## src/rtl/index_decoder.sv

```systemverilog
// index_decoder: collects a frame of bit indices (one per beat) into a vector
// and presents the vector, its lowest set index and the thermometer mask
// below that index on a registered valid/ready output.
module index_decoder #(
    parameter  int OUTPUT_WIDTH = 8,
    localparam int IW           = $clog2(OUTPUT_WIDTH)
) (
    input  logic                    clk,
    input  logic                    rst_n,
    input  logic                    in_valid,
    output logic                    in_ready,
    input  logic [IW-1:0]           in_index,
    input  logic                    in_last,
    output logic                    out_valid,
    input  logic                    out_ready,
    output logic [OUTPUT_WIDTH-1:0] out_bits,
    output logic [IW-1:0]           out_lowest,
    output logic [OUTPUT_WIDTH-1:0] out_mask,
    output logic                    out_dup,
    output logic                    out_range_err
);

    typedef enum logic {
        COLLECT = 1'b0,
        HOLD    = 1'b1
    } state_t;

    // One extra bit so that OUTPUT_WIDTH itself is representable when W is a power of two.
    localparam logic [IW:0] W_LIMIT = (IW + 1)'(OUTPUT_WIDTH);

    state_t                  r_state;
    logic                    r_in_ready;
    logic                    r_out_valid;
    logic [OUTPUT_WIDTH-1:0] r_acc;
    logic                    r_dup;
    logic                    r_range_err;
    logic [OUTPUT_WIDTH-1:0] r_out_bits;
    logic [IW-1:0]           r_out_lowest;
    logic [OUTPUT_WIDTH-1:0] r_out_mask;
    logic                    r_out_dup;
    logic                    r_out_range_err;

    logic                    w_in_range;
    logic [OUTPUT_WIDTH-1:0] w_onehot;
    logic [OUTPUT_WIDTH-1:0] w_acc_next;
    logic                    w_dup_next;
    logic                    w_range_next;
    logic [IW-1:0]           w_lowest;
    logic [OUTPUT_WIDTH-1:0] w_mask;

    assign w_in_range = ({1'b0, in_index} < W_LIMIT);

    // Out-of-range indices decode to an all-zero vector so they never touch the accumulator.
    for (genvar gi = 0; gi < OUTPUT_WIDTH; gi++) begin : g_decode
        assign w_onehot[gi] = w_in_range && (in_index == IW'(gi));
    end

    assign w_acc_next   = r_acc | w_onehot;
    assign w_dup_next   = r_dup | (|(r_acc & w_onehot));
    assign w_range_next = r_range_err | ~w_in_range;

    // Lowest-first priority encode of the vector as it will be after this beat; 0 when empty.
    always_comb begin
        w_lowest = '0;
        for (int i = OUTPUT_WIDTH - 1; i >= 0; i--) begin
            if (w_acc_next[i]) begin
                w_lowest = IW'(i);
            end
        end
    end

    // Thermometer below the lowest index; an empty vector encodes to 0, giving an empty mask.
    for (genvar gi = 0; gi < OUTPUT_WIDTH; gi++) begin : g_mask
        assign w_mask[gi] = (IW'(gi) < w_lowest);
    end

    // Frame FSM: accumulate in COLLECT, publish on the last beat, wait in HOLD for the consumer.
    always_ff @(posedge clk or negedge rst_n) begin
        if (!rst_n) begin
            r_state         <= COLLECT;
            r_in_ready      <= 1'b1;
            r_out_valid     <= 1'b0;
            r_acc           <= '0;
            r_dup           <= 1'b0;
            r_range_err     <= 1'b0;
            r_out_bits      <= '0;
            r_out_lowest    <= '0;
            r_out_mask      <= '0;
            r_out_dup       <= 1'b0;
            r_out_range_err <= 1'b0;
        end else begin
            case (r_state)
                COLLECT: begin
                    if (in_valid) begin
                        if (in_last) begin
                            r_out_bits      <= w_acc_next;
                            r_out_lowest    <= w_lowest;
                            r_out_mask      <= w_mask;
                            r_out_dup       <= w_dup_next;
                            r_out_range_err <= w_range_next;
                            r_acc           <= '0;
                            r_dup           <= 1'b0;
                            r_range_err     <= 1'b0;
                            r_state         <= HOLD;
                            r_in_ready      <= 1'b0;
                            r_out_valid     <= 1'b1;
                        end else begin
                            r_acc       <= w_acc_next;
                            r_dup       <= w_dup_next;
                            r_range_err <= w_range_next;
                        end
                    end
                end
                HOLD: begin
                    if (out_ready) begin
                        r_state     <= COLLECT;
                        r_in_ready  <= 1'b1;
                        r_out_valid <= 1'b0;
                    end
                end
                default: begin
                    r_state     <= COLLECT;
                    r_in_ready  <= 1'b1;
                    r_out_valid <= 1'b0;
                end
            endcase
        end
    end

    assign in_ready      = r_in_ready;
    assign out_valid     = r_out_valid;
    assign out_bits      = r_out_bits;
    assign out_lowest    = r_out_lowest;
    assign out_mask      = r_out_mask;
    assign out_dup       = r_out_dup;
    assign out_range_err = r_out_range_err;

endmodule

```

## config.mk

```make
export PLATFORM = ihp-sg13g2
export DESIGN_NAME = index_decoder
export DESIGN_NICKNAME = d
export VERILOG_FILES = /design/src/rtl/index_decoder.sv
export SDC_FILE = /design/constraint.sdc
export NUM_CORES = 1
export LEC_CHECK = 0
export ABC_AREA = 1
export BUFFER_PORTS_ARGS = -buffer_cell sg13g2_buf_4
export CORE_ASPECT_RATIO = 1.1
export CORE_MARGIN = 35
export CORE_UTILIZATION = 58
export CTS_CLUSTER_DIAMETER = 150
export DETAILED_ROUTE_END_ITERATION = 6
export PLACE_DENSITY_LB_ADDON = 0.12
export SKIP_CTS_REPAIR_TIMING = 1
export SLEW_MARGIN = 5
export SYNTH_ARGS = -nofsm -noshare
export SYNTH_HDL_FRONTEND = slang
export SYNTH_SLANG_ARGS = --single-unit
```

## constraint.sdc

```tcl
create_clock -name clk -period 2.53 [get_ports clk]
set_input_delay 0.506 -clock clk [delete_from_list [all_inputs] [get_ports clk]]
set_output_delay 0.506 -clock clk [all_outputs]
set_load 0.1 [all_outputs]
```

==> results of run 1 <==
## path summary, 6_finish.rpt
| path | from | to | cells past startpoint |
|---|---|---|---|
| setup / recovery | in_index[2] | out_mask[4]$_DFFE_PN0P_ | 9 |
| hold reg to reg | out_bits[6]$_DFFE_PN0P_ | out_bits[6]$_DFFE_PN0P_ | 2 |
| max in group asynchronous | rst_n | r_acc[7]$_DFFE_PN0P_ | 3 |
| min in group asynchronous | rst_n | out_mask[4]$_DFFE_PN0P_ | 1 |
| hold / removal | out_bits[6]$_DFFE_PN0P_ | out_bits[6]$_DFFE_PN0P_ | 2 |
| setup reg to reg | r_state$_DFF_PN0_ | out_mask[6]$_DFFE_PN0P_ | 11 |
## layout make-up
class / instances / area [um^2]
Multi-Input combinational cell: 103 / 896
Clock inverter: 2 / 10.9
Clock buffer: 9 / 81.6
Tie cell: 2 / 14.5
Inverter: 21 / 123
Fill cell: 199 / 965
Sequential cell: 30 / 1470
Timing Repair Buffer: 38 / 479
## critical path, delay by kind of cell
family	cells	cell delay, ns
buf+inv	2	0.22
simple gates	6	0.65
compound gates	1	0.13
## flip-flops by register name (all words and copies together), names as in the netlist
name        cells
out_valid       1
r_dup           1
in_ready        1
out_mask        7
out_dup         1
out_lowest      2
out_bits        8
r_state         1
r_acc           8
## routing by layer
metal	vias up	part of all wire (%)	global-route usage, %
Metal5	-	0	0
Metal3	24	47	6.55
Metal4	0	2.1	0
Metal1	621	-	-
Metal2	556	50	9.08
## where the power goes
part / internal [uW] / switching [uW]
registers: 737 / 27.9
logic: 113 / 327
clock network: 71.7 / 103
total: 922 / 458
## cells by family after synthesis
kind of cell	synth area share, %
and+or+nand+nor	21.9
AOI/OAI and AO/OA	12.5
DFF	57.5
buffers and inverters	7.10
muxes	0.710
other	0.284
## cell usage in the layout, fill, tap and decap left out, types with 9 or more instances in the layout
| cell | instances |
|---|---|
| o21ai_1 | 14 |
| buf_1 | 10 |
| a21oi_1 | 10 |
| nand2_1 | 27 |
| inv_1 | 20 |
| dfrbpq_1 | 30 |
| buf_2 | 9 |
| buf_4 | 28 |
| nor2_1 | 21 |
## through the flow
stage	power (uW)	setup WS, ns
after floorplan	1090	1.15
after global placement	1210	1.02
after detailed placement	1220	0.965
after CTS	1390	1.20
after global routing	1430	1.08
final	1380	1.16
==> out/results.ini, run 1 <==
[run_status]
outcome = finished clean

[yosys]
syn_avg_cell_area_um2 = 15.8
yosysWarnings = 1
ys_ff_latch = 30
netlist-cell-type-count = 23
synth_area_leader_cell = dfrbpq_1
yosysSeqAreaShare_pct = 57.5
synthTopCellsByArea = dfrbpq_1 (58%), nand2_1 (7.7%), nor2_1 (6.0%)
yosysMostFrequentCell = dfrbpq_1
synthCells = 162
synthTopCellsByCount = dfrbpq_1 (30), nand2_1 (27), nor2_1 (21), inv_1 (18), o21ai_1 (14)
synth.top_cell.area_share_pct = 57.5
synthFlopType = dfrbpq_1
synth_area_um2 = 2550

[layout]
drive_gt1_share_pct = 22.4
post-route-util_pct = 76.1
areaGrowthSynthToFinish_pct = 20.4
stdcell_area_um2 = 3080
layout.cells.non_filler = 205
antennaDiodeCount = 0
nNetsFinal = 213

[setup_path]
cp.arrival_ns = 1.49
cp_cell_sequence = buf_4 -> buf_1 -> nor2_1 -> nor2_1 -> nand2_1 -> a21oi_1 -> and2_1 -> nand2_1 -> nand3_1
worstPathRequired_ns = 2.65
cp_slowest_stage_delay_ns = 0.19
critPathCaptureType = flop
r2r_slack_ns = 1.34
cpMaxStageDelayCell = nor2_1
cp_max_fo = 8
crit_path_start_kind = input pin
worstSetupPathType = input pin to flop

[routing]
drcViolationCount = 0
wl_metal3_mm = 2.37
ant_nets = 0
vias = 1201
routedWlPerCell_um = 24.3
dr.pass1.iters = 4
wl_mm = 4.99
wl_metal2_mm = 2.52
vias_per_cell = 5.86
drt_iter0_markers = 62
wl_metal4_um = 104

[global_route]
grt_pass1_wl_mm = 7.90
grt_max_degree = 9
globalRoute.totalOverflow = 0
grt_use_total_pct = 3.85
grt_pass1_vias = 1240
grt_antenna_before_repair = 0

[sta]
rsz0062_at_grt = no
slew_headroom_pct = 91.1
final.period_utilization_pct = 54.1
fin_hold_ws_ns = 0.293
hold_viol = 0
slew_violations = 0
tightest_slew_ns = 0.224
skew_ns = 0.00536
finalSetupViolations = 0
min_period_ns = 1.37
fmax_mhz = 731
fanout_violations = 0
finalSetupTns_ns = 0

[placed_design]
place_congestion = 0.498
dpl.hpwl_mm = 4.11
portBuffers = 28
dpl_cell_area_um2 = 2980
dp.cells = 194

[clock_tree]
clkTransAtPathRegs_ns = 0.05
tritoncts = done
cts_buffers = 9
numClockSinks = 30
clock_path_buffers = 2
cts-root-buf = buf_2
clk_latency_ns = 0.24
htree_levels = 3

[pwr]
p_leak_uw = 0.0757
max-vdd-ir-drop_mv = 2.15
power_density_nw_per_um2 = 449

[die]
core_area_um2 = 4040
nWellTaps = 0
start_util_pct = 63.2
io_pins = 31
die-width_um = 133
die_h_um = 140
dieArea_um2 = 18600
rows = 17

[job]
drv_cap = 0

[worst_hold_path]
hold_class = flop to flop

Note: power is estimated with default switching activity, not from simulation.
==> run 2, diff against run 1 <==
- CORE_UTILIZATION: 58 -> 49
- clock period: 2.53 -> 1.12 ns (I/O delays scaled with it)
==> out/results.ini, run 2 (synthesis gave the netlist of run 1 again) <==
[global_route]
grt_use_total_pct = 3.48  ; -0.37 points
globalRoute.totalOverflow = 0  ; unchanged
grt_max_degree = 9  ; unchanged
grt_pass1_wl_mm = 7.70  ; -2.6%
grt_pass1_vias = 1188  ; -4.2%
grt_antenna_before_repair = 0  ; unchanged

[sta]
hold_viol = 0  ; unchanged
fmax_mhz = 999
skew_ns = 0.00523  ; -0.000129 ns
min_period_ns = 1.00
slew_violations = 0  ; unchanged
final.period_utilization_pct = 89.4
slew_headroom_pct = 90.7  ; -0.34 points
fanout_violations = 0  ; unchanged
tightest_slew_ns = 0.232  ; +0.00860 ns
finalSetupViolations = 0  ; unchanged
rsz0062_at_grt = no

[die]
nWellTaps = 0  ; unchanged
dieArea_um2 = 20200  ; +8.7%
rows = 19  ; +2
die-width_um = 139  ; +4.2%
core_area_um2 = 4930  ; +22%
start_util_pct = 51.8  ; -11 points
io_pins = 31  ; unchanged
die_h_um = 146  ; +4.4%

[layout]
num-fill-cells = 257  ; +29%
post-route-util_pct = 65.0  ; -11 points
final_common_cell = buf_4
antennaDiodeCount = 0  ; unchanged
nNetsFinal = 224  ; +5.2%
layout_common_cells = buf_4 (37), dfrbpq_1 (30), nand2_1 (27)
areaGrowthSynthToFinish_pct = 25.4
drive_gt1_share_pct = 21.3  ; -1.1 points

[routing]
drt_iter0_markers = 57  ; -8.1%
wl_mm = 5.09  ; +2.0%
ant_nets = 0  ; unchanged
routedWlPerCell_um = 23.6  ; -3.2%
dr.pass1.iters = 4  ; unchanged
vias_per_cell = 5.53  ; -5.6%
drcViolationCount = 0  ; unchanged
vias = 1195  ; -0.50%

[pwr]
max-vdd-ir-drop_mv = 12.1  ; +460%
power_density_nw_per_um2 = 1020  ; +130%
power_uw = 3280  ; +140%
p_leak_uw = 0.127  ; +67%

[setup_path]
critPathCaptureType = flop
cp.arrival_ns = 1.09  ; -0.40 ns
rr_endpoint = out_bits[5]$_DFFE_PN0P_
r2r_slack_ns = 0.12  ; -1.22 ns
cpMaxStageDelayCell = dfrbpq_1
r2r_start = r_state$_DFF_PN0_
crit_path_start_kind = flop
worstSetupPathType = flop to flop
cp_cell_sequence = inv_2 -> nand2_2 -> inv_4 -> nand2_2 -> inv_2 -> buf_1 -> buf_1 -> nor2_1 -> a21oi_1
worstPathRequired_ns = 1.21  ; -1.44 ns
rr_worst_depth = 9  ; -2
cp_max_fo = 7  ; -1
cp_slowest_stage_delay_ns = 0.19  ; about the same

[worst_hold_path]
holdPathEnd = r_state$_DFF_PN0_
worstHoldStart = out_ready
hold_class = input pin to flop
holdPathStages = 2  ; unchanged

[placed_design]
dpl.hpwl_mm = 4.14  ; +0.81%
place_congestion = 0.484  ; -2.8%
portBuffers = 28  ; unchanged

[clock_tree]
cts-root-buf = buf_4
clkTransAtPathRegs_ns = 0.04  ; about the same
numClockSinks = 30  ; unchanged
tritoncts = done
clk_latency_ns = 0.22  ; -0.02 ns
htree_levels = 3  ; unchanged
cts_buffers = 9  ; unchanged
clock_path_buffers = 2  ; unchanged

[run_status]
outcome = finished clean

[job]
drv_cap = 0  ; unchanged

## run 2: worst max path at each step
stage,from,end,slack [ns],cells past startpoint
after floorplan,out_mask[3]$_DFFE_PN0P_,out_mask[3],0.03,1
after global placement,in_index[2],out_mask[4]$_DFFE_PN0P_,-0.01,9
after detailed placement,in_index[0],out_mask[4]$_DFFE_PN0P_,-0.004,10
after CTS,r_state$_DFF_PN0_,out_bits[5]$_DFFE_PN0P_,0.10,9
after global routing,r_state$_DFF_PN0_,out_mask[6]$_DFFE_PN0P_,0.02,11
final,r_state$_DFF_PN0_,out_bits[5]$_DFFE_PN0P_,0.12,9
## run 2: metrics by stage
stage | area (um^2) | hold slack (ns) | instances | setup TNS (ns) | setup slack, ns
3_3_place_gp | 3060 | 0.280 | 205 | -0.0126 | -0.0126
4_1_cts | 3200 | 0.150 | 216 | 0 | 0.101
6_report | 3200 | 0.155 | 216 | 0 | 0.119
3_5_place_dp | 3060 | 0.284 | 205 | -0.00381 | -0.00381
2_1_floorplan | 2560 | 0.288 | 163 | 0 | 0.0267
5_1_grt | 3200 | 0.139 | 216 | 0 | 0.0183
## run 2: where the power goes
group          total, uW  internal, uW  switching, uW
logic               1000           263            738
registers           1730          1670           58.6
clock network        552           298            253
## run 2: layer usage
metal	wire length (um)	global-route usage [%]	share of wire [%]	vias up
Metal5	0	0	0	-
Metal4	78	0	1.5	0
Metal3	2210	5.44	44	15
Metal2	2790	8.81	55	533
Metal1	-	-	-	647
## run 2: final cells by class
cell class                 count  area, um^2  area share [%]
clock buffer                   9         131            4.08
clock inverter                 2        10.9           0.340
inverter                      21         123            3.85
multi-input combinational    103         896            28.0
sequential                    30        1470            45.9
tie                            2        14.5           0.453
timing repair buffer          49         559            17.4
## run 2: worst max-delay path, delay by kind of cell (launching register included)
family	cells	cell delay [ns]
flip-flops	1	0.19
AND/OR/NAND/NOR	3	0.18
buffers and inverters	5	0.44
AO/OA/AOI/OAI	1	0.06
==> run 3, diff against run 2 <==
- PLACE_DENSITY: default -> 0.77
- PLACE_DENSITY_LB_ADDON: 0.12 -> default
==> out/results.ini, run 3 (synthesis gave the netlist of run 1 again) <==
[pwr]
p_leak_uw = 0.127  ; about the same
max-vdd-ir-drop_mv = 6.70  ; -44%
power_density_nw_per_um2 = 1020  ; about the same
power_uw = 3280  ; about the same

[routing]
wl_mm = 5.05  ; -0.65%
ant_nets = 0  ; unchanged
dr.pass1.iters = 4  ; unchanged
wl_metal2_mm = 2.74  ; -1.8%
vias = 1163  ; -2.7%
wl_metal3_mm = 2.21  ; about the same
vias_per_cell = 5.38  ; -2.7%
drt_iter0_markers = 54  ; -5.3%
wl_metal4_um = 98  ; +26%
drcViolationCount = 0  ; unchanged
routedWlPerCell_um = 23.4  ; -0.65%

[setup_path]
critPathCaptureType = flop
cp.arrival_ns = 1.08  ; about the same
rr_worst_depth = 9  ; unchanged
worstSetupPathType = flop to flop
cp_slowest_stage_delay_ns = 0.19  ; about the same
r2r_slack_ns = 0.13  ; about the same
worstPathRequired_ns = 1.21  ; about the same
cp_cell_sequence = inv_2 -> nand2_2 -> inv_4 -> nand2_2 -> inv_2 -> buf_1 -> buf_1 -> nor2_1 -> a21oi_1
crit_path_start_kind = flop
cpMaxStageDelayCell = dfrbpq_1
cp_max_fo = 7  ; unchanged
rr_endpoint = out_bits[4]$_DFFE_PN0P_
r2r_start = r_state$_DFF_PN0_

[clock_tree]
numClockSinks = 30  ; unchanged
cts-root-buf = buf_4
clock_path_buffers = 2  ; unchanged
cts_buffers = 9  ; unchanged
tritoncts = done
htree_levels = 3  ; unchanged
clk_latency_ns = 0.21  ; about the same
clkTransAtPathRegs_ns = 0.04  ; about the same

[sta]
final.period_utilization_pct = 88.3  ; -1.1 points
rsz0062_at_grt = no
finalSetupViolations = 0  ; unchanged
slew_headroom_pct = 91.3  ; +0.55 points
hold_viol = 0  ; unchanged
fmax_mhz = 1010  ; +1.2%
finalSetupTns_ns = 0  ; unchanged
slew_violations = 0  ; unchanged
min_period_ns = 0.989  ; -0.0123 ns
skew_ns = 0.00381  ; -0.00141 ns
tightest_slew_ns = 0.218  ; -0.0138 ns
fanout_violations = 0  ; unchanged

[global_route]
grt_pass1_vias = 1209  ; +1.8%
grt_pass1_wl_mm = 7.85  ; +2.0%
grt_max_degree = 9  ; unchanged
grt_use_total_pct = 3.57  ; +0.091 points
globalRoute.totalOverflow = 0  ; unchanged
grt_antenna_before_repair = 0  ; unchanged

[placed_design]
dp.cells = 205  ; unchanged
place_congestion = 0.489  ; +1.2%
dpl.hpwl_mm = 4.21  ; +1.5%
portBuffers = 28  ; unchanged

[die]
die-width_um = 139  ; unchanged
core_area_um2 = 4930  ; unchanged
nWellTaps = 0  ; unchanged
start_util_pct = 51.8  ; unchanged
die_h_um = 146  ; unchanged
rows = 19  ; unchanged
dieArea_um2 = 20200  ; unchanged
io_pins = 31  ; unchanged

[layout]
nNetsFinal = 224  ; unchanged
layout_common_cells = buf_4 (37), dfrbpq_1 (30), nand2_1 (27)
drive_gt1_share_pct = 21.3  ; unchanged
areaGrowthSynthToFinish_pct = 25.4  ; unchanged
final_common_cell = buf_4
antennaDiodeCount = 0  ; unchanged
layout.cells.non_filler = 216  ; unchanged

[worst_hold_path]
hold_class = input pin to flop
worstHoldStart = out_ready
holdPathStages = 2  ; unchanged
holdPathEnd = r_state$_DFF_PN0_

[job]
drv_cap = 0  ; unchanged

[run_status]
outcome = finished clean

run 3: cell counts in the layout (fill, tap and decap cells not counted):
Identical to the previous run, type by type.
run 3: worst max path at each step:
stage	to	cells after the start	from	slack [ns]
floorplan	out_mask[3]	1	out_mask[3]$_DFFE_PN0P_	0.03
global placement	out_mask[4]$_DFFE_PN0P_	10	in_index[0]	0.02
global route	out_bits[5]$_DFFE_PN0P_	9	r_state$_DFF_PN0_	0.02
finish	out_bits[4]$_DFFE_PN0P_	9	r_state$_DFF_PN0_	0.13
CTS	out_bits[4]$_DFFE_PN0P_	9	r_state$_DFF_PN0_	0.11
detailed placement	out_mask[4]$_DFFE_PN0P_	10	in_index[0]	0.002
run 3: cell type report:
class / instances / area [um^2]
inverters: 21 / 123
fillers: 256 / 1730
tie cells: 2 / 14.5
clock buffers: 9 / 131
flip-flops and latches: 30 / 1470
clock inverters: 2 / 10.9
repair buffers: 49 / 559
multi-input cells: 103 / 896
run 3: routing by layer:
metal   part of all wire, %  global-route usage [%]
Metal2                   54                    8.75
Metal3                   44                    5.82
Metal4                  1.9                       0
Metal5                    0                       0
run 3: where the power goes:
group          internal [uW]  total (uW)  switching (uW)
Sequential              1670        1730            64.9
Clock                    298         544             246
Combinational            262        1000             742
Total                   2230        3280            1050
run 3: through the flow:
step	hold WS, ns	instance area [um^2]	setup slack, ns	util (%)
detailed placement	0.287	3060	0.00207	62.1
CTS	0.154	3200	0.113	65.0
finish	0.160	3200	0.131	65.0
floorplan	0.288	2560	0.0267	-
global route	0.146	3200	0.0249	65.0
global placement	0.280	3060	0.0173	62.1
run 3: worst max-delay path: cells and delay by family (launching register included):
kind,cells,cell delay (ns)
buffers and inverters,5,0.44
DFF,1,0.19
AOI/OAI and AO/OA,1,0.06
and+or+nand+nor,3,0.17
